## src/rtl/multiplier_controller_tainttrack_if.sv

```systemverilog
// Control/status bundle between the multiplier controller (master) and the
// taint-tracked shift-add datapath plus requester (slave).
interface multiplier_controller_tainttrack_if #(
    parameter int WIDTH = 4
);
    logic             start;
    logic             start_t;
    logic [WIDTH-1:0] multiplierReg;
    logic [WIDTH-1:0] multiplierReg_t;
    logic             mrld;
    logic             mdld;
    logic             rsclear;
    logic             rsload;
    logic             rsshr;
    logic             mrld_t;
    logic             mdld_t;
    logic             rsclear_t;
    logic             rsload_t;
    logic             rsshr_t;
    logic             busy;
    logic             done;
    logic             done_t;

    modport master (
        input  start, start_t, multiplierReg, multiplierReg_t,
        output mrld, mdld, rsclear, rsload, rsshr,
        output mrld_t, mdld_t, rsclear_t, rsload_t, rsshr_t,
        output busy, done, done_t
    );

    modport slave (
        output start, start_t, multiplierReg, multiplierReg_t,
        input  mrld, mdld, rsclear, rsload, rsshr,
        input  mrld_t, mdld_t, rsclear_t, rsload_t, rsshr_t,
        input  busy, done, done_t
    );
endinterface

```

## src/rtl/multiplier_controller_tainttrack.sv

```systemverilog
// Shift-add sequencing FSM for the taint-tracked multiplier datapath; every
// strobe carries a sticky per-operation taint collected from start and the scanned multiplier bits.
module multiplier_controller_tainttrack #(
    parameter int WIDTH = 4
) (
    input  logic                                 clk,
    input  logic                                 reset,
    multiplier_controller_tainttrack_if.master   bus
);
    localparam int CW = $clog2(WIDTH) + 1;
    localparam int IW = (WIDTH > 1) ? $clog2(WIDTH) : 1;

    typedef enum logic [2:0] {
        IDLE  = 3'd0,
        INIT  = 3'd1,
        TEST  = 3'd2,
        ADD   = 3'd3,
        SHIFT = 3'd4,
        DONE  = 3'd5
    } state_t;

    state_t        state_reg, state_next;
    logic [CW-1:0] cnt_reg, cnt_next;
    logic          ctl_t_reg, ctl_t_next;
    logic [IW-1:0] bit_idx;
    logic          taint;

    assign bit_idx = cnt_reg[IW-1:0];

    always_ff @(posedge clk) begin
        if (reset) begin
            state_reg <= IDLE;
            cnt_reg   <= '0;
            ctl_t_reg <= 1'b0;
        end else begin
            state_reg <= state_next;
            cnt_reg   <= cnt_next;
            ctl_t_reg <= ctl_t_next;
        end
    end

    always_comb begin
        state_next = state_reg;
        cnt_next   = cnt_reg;
        ctl_t_next = ctl_t_reg;
        case (state_reg)
            IDLE: begin
                if (bus.start) begin
                    state_next = INIT;
                    ctl_t_next = bus.start_t;
                end
            end
            INIT: begin
                cnt_next   = '0;
                state_next = TEST;
            end
            TEST: begin
                // Taint from the scanned bit joins the flag whether or not it is set,
                // since it decides the ADD/SHIFT path either way.
                ctl_t_next = ctl_t_reg | bus.multiplierReg_t[bit_idx];
                state_next = bus.multiplierReg[bit_idx] ? ADD : SHIFT;
            end
            ADD: begin
                state_next = SHIFT;
            end
            SHIFT: begin
                cnt_next   = cnt_reg + 1'b1;
                state_next = (cnt_reg == CW'(WIDTH - 1)) ? DONE : TEST;
            end
            DONE: begin
                ctl_t_next = 1'b0;
                state_next = IDLE;
            end
            default: begin
                state_next = IDLE;
                cnt_next   = '0;
                ctl_t_next = 1'b0;
            end
        endcase
    end

    // Moore decode: outputs depend on registered state only.
    assign taint = (state_reg != IDLE) && ctl_t_reg;

    always_comb begin
        bus.mrld    = 1'b0;
        bus.mdld    = 1'b0;
        bus.rsclear = 1'b0;
        bus.rsload  = 1'b0;
        bus.rsshr   = 1'b0;
        bus.done    = 1'b0;
        case (state_reg)
            INIT: begin
                bus.mrld    = 1'b1;
                bus.mdld    = 1'b1;
                bus.rsclear = 1'b1;
            end
            ADD:     bus.rsload = 1'b1;
            SHIFT:   bus.rsshr  = 1'b1;
            DONE:    bus.done   = 1'b1;
            default: ;
        endcase
    end

    assign bus.busy      = (state_reg != IDLE);
    assign bus.mrld_t    = taint;
    assign bus.mdld_t    = taint;
    assign bus.rsclear_t = taint;
    assign bus.rsload_t  = taint;
    assign bus.rsshr_t   = taint;
    assign bus.done_t    = taint;
endmodule

```

## src/flat_wrapper.sv

```systemverilog
// flat-port wrapper written by rule: the top's interface ports become plain ports
module multiplier_controller_tainttrack_flat 
#(
    parameter int WIDTH = 4
)
  (clk, reset, bus_start, bus_start_t, bus_multiplierReg, bus_multiplierReg_t, bus_mrld, bus_mdld, bus_rsclear, bus_rsload, bus_rsshr, bus_mrld_t, bus_mdld_t, bus_rsclear_t, bus_rsload_t, bus_rsshr_t, bus_busy, bus_done, bus_done_t);
  multiplier_controller_tainttrack_if #(.WIDTH(WIDTH)) bus_i ();
  input  logic clk;
  input  logic reset;
  input wire logic [$bits(bus_i.start)-1:0] bus_start;
  input wire logic [$bits(bus_i.start_t)-1:0] bus_start_t;
  input wire logic [$bits(bus_i.multiplierReg)-1:0] bus_multiplierReg;
  input wire logic [$bits(bus_i.multiplierReg_t)-1:0] bus_multiplierReg_t;
  output wire logic [$bits(bus_i.mrld)-1:0] bus_mrld;
  output wire logic [$bits(bus_i.mdld)-1:0] bus_mdld;
  output wire logic [$bits(bus_i.rsclear)-1:0] bus_rsclear;
  output wire logic [$bits(bus_i.rsload)-1:0] bus_rsload;
  output wire logic [$bits(bus_i.rsshr)-1:0] bus_rsshr;
  output wire logic [$bits(bus_i.mrld_t)-1:0] bus_mrld_t;
  output wire logic [$bits(bus_i.mdld_t)-1:0] bus_mdld_t;
  output wire logic [$bits(bus_i.rsclear_t)-1:0] bus_rsclear_t;
  output wire logic [$bits(bus_i.rsload_t)-1:0] bus_rsload_t;
  output wire logic [$bits(bus_i.rsshr_t)-1:0] bus_rsshr_t;
  output wire logic [$bits(bus_i.busy)-1:0] bus_busy;
  output wire logic [$bits(bus_i.done)-1:0] bus_done;
  output wire logic [$bits(bus_i.done_t)-1:0] bus_done_t;
  assign bus_i.start = bus_start;
  assign bus_i.start_t = bus_start_t;
  assign bus_i.multiplierReg = bus_multiplierReg;
  assign bus_i.multiplierReg_t = bus_multiplierReg_t;
  assign bus_mrld = bus_i.mrld;
  assign bus_mdld = bus_i.mdld;
  assign bus_rsclear = bus_i.rsclear;
  assign bus_rsload = bus_i.rsload;
  assign bus_rsshr = bus_i.rsshr;
  assign bus_mrld_t = bus_i.mrld_t;
  assign bus_mdld_t = bus_i.mdld_t;
  assign bus_rsclear_t = bus_i.rsclear_t;
  assign bus_rsload_t = bus_i.rsload_t;
  assign bus_rsshr_t = bus_i.rsshr_t;
  assign bus_busy = bus_i.busy;
  assign bus_done = bus_i.done;
  assign bus_done_t = bus_i.done_t;
  multiplier_controller_tainttrack #(.WIDTH(WIDTH)) u_core (.clk(clk), .reset(reset), .bus(bus_i));
endmodule
```

## config.mk

```make
export PLATFORM = asap7
export DESIGN_NAME = multiplier_controller_tainttrack_flat
export DESIGN_NICKNAME = d
export VERILOG_FILES = /design/src/rtl/multiplier_controller_tainttrack_if.sv /design/src/rtl/multiplier_controller_tainttrack.sv /design/src/flat_wrapper.sv
export SDC_FILE = /design/constraint.sdc
export NUM_CORES = 1
export LEC_CHECK = 0
export ABC_AREA = 1
export CAP_MARGIN = 20
export CELL_PAD_IN_SITES_DETAIL_PLACEMENT = 0
export CELL_PAD_IN_SITES_GLOBAL_PLACEMENT = 1
export CORE_ASPECT_RATIO = 1.1
export CORE_MARGIN = 1
export CORE_UTILIZATION = 38
export CORNER = BC
export DETAILED_ROUTE_END_ITERATION = 16
export DONT_BUFFER_PORTS = 1
export PLACE_DENSITY = 0.81
export SYNTH_ARGS = -nofsm -noshare
export SYNTH_HDL_FRONTEND = slang
export SYNTH_SLANG_ARGS = --single-unit
```

## constraint.sdc

```tcl
# times in ps, capacitances in fF
create_clock -name clk -period 310 [get_ports clk]
set_input_delay 0 -clock clk [delete_from_list [all_inputs] [get_ports clk]]
set_output_delay 0 -clock clk [all_outputs]
set_load 5 [all_outputs]
```

Word-level counts from Yosys, hierarchy flattened. Index checks and enable logic that the tools add are counted.

Input bits: 12. Register bits: 7.

Reduce and logical (&&, ||, !) cells: 6. Bitwise gates (word level): 2. $lt $le $gt $ge: 1. Eq/ne operators: 7. Add/subtract/negate cells: 1. Multiplexer cells: 15.

Operators with widths (number): $pmux W3 S5 (1); $eq A3 B2 Y1 const B (3); $mux W3 (3); $mux W1 (7); $eq A3 B3 Y1 const B (2); $pmux W3 S2 (1); $bmux W1 S2 (2); $reduce_or A4 Y1 (1); $add A3 B1 Y3 const B (1); $eq A3 B1 Y1 const B (1); $logic_not A3 Y1 (1); $lt A2 B3 Y1 const B (1); $pmux W1 S3 (1); $reduce_bool A3 Y1 (1); $reduce_or A3 Y1 (1); $ne A2 B2 Y1 const B (1); $reduce_and A2 Y1 (1); $logic_and A1 B1 Y1 (1); $not A1 Y1 (1); $or A1 B1 Y1 (1).

Longest topological paths before layout. Gate-level depths: netlist (run 1).

Word-level depth: 4. Mapped depth: 7.

Least setup slack after synthesis (run 1). OpenSTA, ideal clock, no wires.

Kind: reg-to-output. Start point: register u_core.state_reg[0]. End point: output bus_mdld_t. Required time: 310.0 ps. Path slack: 167.0 ps. Arrival time: 143.0 ps. Cell stages (with the launch flop): 5. Cell sequence: DFFHQNx1 NAND2x2 NOR2x2 NOR2x1 BUFx2.

Cells in the longest elaborated chain, start to end: 2.

RTL lines: start, declared (line multiplier_controller_tainttrack.sv:22) `state_t state_reg, state_next;`; start signal, assigned (line multiplier_controller_tainttrack.sv:36) `state_reg <= state_next;`; $reduce_bool A3 Y1 (line multiplier_controller_tainttrack.sv:83) `assign taint = (state_reg != IDLE) && ctl_t_reg;`; $logic_and A1 B1 Y1 (line multiplier_controller_tainttrack.sv:83); end, declared (line flat_wrapper.sv:20) `output wire logic [$bits(bus_i.mdld_t)-1:0] bus_mdld_t;`.

No other way between the ends.

Final worst setup path (run 1).
Start point: register u_core.state_reg[2]. End point: register u_core.state_reg[1].

Cells in the longest elaborated chain, start to end: 2. Elaborated cells between the ends (all ways): 7.

RTL lines: $eq A3 B3 Y1 (tied with other cells) (line multiplier_controller_tainttrack.sv:46) `case (state_reg)`; $pmux W3 S5 or $ne A2 B2 Y1 (tied branches).

Several ways; a longest one is shown, not always the timed one. A chain may end at the register's enable or synchronous reset.

==> flow_metrics.py, run 1 <==
metrics = {
    "layout": {
        "final_area_sq_um": 11.3,
        "fin_cells": 132,
        "nNetsFinal": 107,
        "seq_area_sq_um": 2.04,
        "num_antenna_cells": 0,
        "multiInputGateArea_sq_um": 5.86,
        "fillers": 147,
        "syn2layout_area_growth_pct": 17.6,
        "drive_above_1_share_pct": 43.6,
    },
    "synthesis": {
        "yosysTopAreaCell": "DFFHQNx1",
        "syn_inst": 84,
        "syn_area_per_cell_sq_um": 0.114,
        "ys_types": 22,
        "syn_nets": 96,
        "synth.area.top_cells": "DFFHQNx1, AOI21x1, NOR2x2",
        "synth-seq-cells": 7,
        "ys_seq_area_share_pct": 21.3,
        "syn_area_sq_um": 9.59,
        "synth_top_area_share_pct": 21.3,
        "synth.yosys.warnings": 1,
    },
    "global_route": {
        "grt_pass1_vias": 685,
        "grt_usage_pct": 4.53,
        "overflow": 0,
        "grt_max_degree": 9,
        "grt_pass1_wl_um": 271,
    },
    "floorplanning": {
        "core_sq_um": 24.4,
        "die_x_um": 6.79,
        "fp-row-count": 19,
        "ios": 25,
        "dieArea_sq_um": 49.4,
        "die_height_um": 7.27,
        "start_util_pct": 39.4,
    },
    "sta": {
        "slew_headroom_pct": 67.7,
        "setup-tns-final_ps": 0,
        "setup_violations": 0,
        "layout_setup_ws_ps": 121,
        "clock.fmax_mhz": 5300,
        "fin_crit_sh_pct": 60.8,
        "hold_viol": 0,
        "worst_pin_slew_ps": 103,
        "final.setup_skew_ps": 1.34,
        "layout_min_cycle_time_ps": 189,
        "rsz0062_at_grt": "no",
        "report.final.slew_viol_count": 0,
    },
    "worst_setup_path": {
        "endpoint_kind": "flip-flop",
        "cp_max_fo": 7,
        "critPathLaunchType": "flip-flop",
        "crit_type": "reg -> reg",
        "cp.arrival_ps": 213,
        "worstPathRequired_ps": 334,
        "worst-r2r-setup-slack_ps": 121,
    },
    "drt": {
        "ant_nets": 0,
        "drtPass1Iterations": 2,
        "drcViolationCount": 0,
        "wl_per_cell_um": 1.14,
        "vias": 634,
        "dr.first_iter.drc_count": 7,
        "viasPerCell": 4.80,
        "wl_um": 151,
    },
    "clock_tree": {
        "hold_buffers": 15,
        "cts_setup_buffers": 0,
        "clock-sinks": 7,
        "root_buffer": "BUFx2",
        "h-tree-depth": 1,
        "cts_tree": "done",
        "numCtsBuffers": 3,
        "path_clk_slew_ps": 11,
        "clock_latency_ps": 27,
        "cts.repair.resized": 0,
        "cts_buffer_depth": 2,
    },
    "placement": {
        "port_buffers": 0,
        "dpl_worst_slack_ps": 131,
        "dp_cells": 113,
        "gp_congestion": 0.467,
        "post_dp_cell_area_sq_um": 9.90,
        "dp_hpwl_um": 132,
    },
    "flow_run": {
        "maxCapViolations": 0,
    },
    "hold_path": {
        "min_path_type": "in -> reg",
    },
    "run_status": {
        "status": "finished, final reports clean",
    },
    "power_and_ir_drop": {
        "leakagePower_nw": 6.73,
        "vdd_ir_drop_max_mv": 5.67,
        "power_density_nw_per_um2": 16500,
    },
}
[metal layers]
layer  track usage (%)  vias to the layer above  routed length [um]
M7                   0                        -                   0
M6                   0                        0                   0
M5                2.33                        0                   7
M4                2.86                       10                  20
M3                8.60                       33                  65
M2                8.57                      316                  57
M1                   -                      275                   -
[placed cells by master, fill, tap and decap left out, drive strengths merged]
cell type,n
NAND2,11
AND2,1
OR2,1
OAI21,6
NAND3,2
NOR2,10
DFFHQN,7
OA21,3
INV,16
AOI211,1
AO21,3
AND3,2
BUF,20
AOI22,1
AOI21,10
[report_power, final]
group | switching [W] | total [W] | internal, W
Combinational | 0.0000687 | 0.000103 | 0.0000341
Clock | 0.0000129 | 0.0000299 | 0.0000170
Sequential | 0.0000105 | 0.0000540 | 0.0000435
Total | 0.0000921 | 0.000187 | 0.0000946
[layout make-up]
type / count / share of cell area (%)
Inverter: 16 / 7.11
Timing Repair Buffer: 16 / 10.5
Clock buffer: 4 / 2.58
Sequential cell: 7 / 18.1
Multi-Input combinational cell: 51 / 51.9
Tap cell: 38 / 9.82
[cells by family (layout without fill, tap and decap cells)]
family                 Yosys count  count (layout)  share of synthesized area [%]
and+or+nand+nor                 27              27                           32.2
AOI/OAI and AO/OA               24              24                           28.9
buffers and inverters           26              36                           17.6
DFF                              7               7                           21.3
[worst max-delay path: stages (launching register included)]
cell and delay (ps):
DFFHQNx1 62, INVx2 23, NOR2x1 51, AOI21x1 23, AOI21x1 11, BUFx2 15
[through the flow]
step | total power [W] | hold slack, ps | utilization (%)
floorplan | 0.000152 | -5.27 | -
global placement | 0.000147 | -4.56 | 40.6
detailed placement | 0.000148 | -4.33 | 40.6
CTS | 0.000188 | 0.443 | 46.3
global route | 0.000193 | 1.40 | 46.3
finish | 0.000187 | 1.02 | 46.3
[synth_stat cells, drive strengths merged]
master / instances
AOI22: 1
OAI21: 6
NAND3: 2
AND3: 2
INV: 16
AND2: 1
OR2: 1
AOI21: 10
AO21: 3
OA21: 3
NOR2: 10
AOI211: 1
DFFHQN: 7
BUF: 10
NAND2: 11
[worst paths after layout]
| kind | from | endpoint | cells past startpoint |
|---|---|---|---|
| worst min register to register | u_core.ctl_t_reg | u_core.ctl_t_reg | 4 |
| worst max register to register | u_core.state_reg[2] | u_core.state_reg[1] | 5 |
| worst min-delay path | bus_multiplierReg_t[0] | u_core.ctl_t_reg | 5 |
| worst max-delay path | u_core.state_reg[2] | u_core.state_reg[1] | 5 |
Note: power is estimated with default switching activity, not from simulation.
==> run 2, diff against run 1 <==
- PLACE_DENSITY: 0.81 -> 0.83
- clock period: 310 -> 165 ps (I/O delays scaled with it)
==> flow_metrics.py, run 2 (synthesis gave the netlist of run 1 again) <==
metrics = {
    "floorplanning": {
        "fp-row-count": 19,
        "die_x_um": 6.79,
        "start_util_pct": 39.4,
        "ios": 25,
        "die_height_um": 7.27,
        "core_sq_um": 24.4,
        "dieArea_sq_um": 49.4,
    },
    "global_route": {
        "grt_max_degree": 8,
        "grt_pass1_vias": 667,
        "grt_pass1_wl_um": 267,
        "grt_usage_pct": 4.41,
        "overflow": 0,
    },
    "drt": {
        "wl_m2_um": 64,
        "dr.first_iter.drc_count": 9,
        "ant_nets": 0,
        "drtPass1Iterations": 2,
        "vias": 675,
        "highest_layer": "M5",
        "m3_length_um": 73,
        "drcViolationCount": 0,
        "route.m4.wl_um": 22,
        "wl_per_cell_um": 1.19,
        "viasPerCell": 4.86,
        "wl_um": 165,
    },
    "worst_setup_path": {
        "cp-startpoint": "u_core.state_reg[0]",
        "endpoint_kind": "output pin",
        "critPathLaunchType": "flip-flop",
        "regToRegStartpoint": "u_core.cnt_reg[0]",
        "crit-reg2reg-capture": "u_core.state_reg[2]",
        "worstPathRequired_ps": 165,
        "cp.arrival_ps": 159,
        "crit_type": "reg -> out",
        "reg2regPathDepth": 7,
        "cp_max_fo": 6,
        "worst-r2r-setup-slack_ps": 10,
    },
    "power_and_ir_drop": {
        "power_density_nw_per_um2": 31200,
        "leakagePower_nw": 7.79,
        "vdd_ir_drop_max_mv": 14.5,
        "total_power_w": 0.000374,
    },
    "layout": {
        "syn2layout_area_growth_pct": 25.2,
        "nNetsFinal": 114,
        "layout_commonest_cell": "BUFx2",
        "postLayoutCoreUtil_pct": 49.3,
        "mostFrequentLayoutCells": "BUFx2, INVx1, AOI21x1",
        "drive_above_1_share_pct": 49.5,
        "num_antenna_cells": 0,
    },
    "sta": {
        "report.final.slew_viol_count": 0,
        "hold_slack_ps": 0.720,
        "worst_pin_slew_ps": 57.4,
        "layout_min_cycle_time_ps": 159,
        "hold_viol": 0,
        "setup-tns-final_ps": 0,
        "setup_violations": 0,
        "final.setup_skew_ps": 1.22,
        "slew_headroom_pct": 82.1,
        "fin_crit_sh_pct": 96.2,
        "rsz0062_at_grt": "no",
        "clock.fmax_mhz": 6300,
    },
    "clock_tree": {
        "h-tree-depth": 1,
        "path_clk_slew_ps": 12,
        "cts_tree": "done",
        "cts_buffer_depth": 2,
        "clock_latency_ps": 28,
        "numCtsBuffers": 3,
        "root_buffer": "BUFx2",
        "clock-sinks": 7,
    },
    "hold_path": {
        "min_delay_path_depth": 5,
        "min_path_type": "in -> reg",
        "hold_path_end": "u_core.ctl_t_reg",
        "worstHoldStart": "bus_multiplierReg_t[0]",
    },
    "placement": {
        "gp_congestion": 0.467,
        "port_buffers": 0,
        "dp_hpwl_um": 129,
    },
    "run_status": {
        "status": "finished, final reports clean",
    },
    "flow_run": {
        "maxCapViolations": 0,
    },
}
run 2: worst max path at each step:
stage / endpoint / slack, ps / cells past startpoint
floorplan: bus_mdld_t / 22 / 4
global placement: u_core.ctl_t_reg / 22 / 5
detailed placement: u_core.ctl_t_reg / 19 / 5
CTS: bus_rsshr_t / 2 / 4
global route: bus_mrld_t / 0.08 / 4
finish: bus_rsshr_t / 6 / 4
run 2: worst max-delay path, cell delays in order, from the launching register on:
cell      delay [ps]
DFFHQNx2          53
NAND2x2           23
NOR2x2            14
NOR2x1            11
BUFx6f            26
run 2: stage by stage:
step,area (sq um),setup WS [ps],cells
final,12.0,6.32,139
after global routing,12.0,0.0761,139
after CTS,11.7,1.82,136
after detailed placement,10.5,19.0,119
after global placement,10.5,21.6,119
after floorplan,9.59,22.0,84
run 2: layer usage:
metal	track usage, %	vias to the layer above
M4	2.68	10
M7	0	-
M2	9.10	335
M5	1.88	0
M1	-	289
M6	0	0
M3	8.13	41
run 2: power breakdown:
group	internal (W)	switching [W]	leakage, nW
Clock	0.0000320	0.0000260	0.174
Combinational	0.0000800	0.000136	6.39
Sequential	0.0000828	0.0000176	1.23
Total	0.000195	0.000180	7.79
run 2: area by class of cell:
cell class                 count  area [sq um]
clock buffer                   4         0.292
tap                           38          1.11
multi-input combinational     51          5.86
sequential                     7          2.07
fill                         137          12.4
timing repair buffer          23          1.88
inverter                      16         0.802
run 2: timing repair:
item,in CTS,in global routing
hold buffers,13,0
setup buffers,0,3
resized for setup,1,1
endpoints found under the setup margin,6,6
gates cloned,0,0
endpoints found under the hold margin,7,0
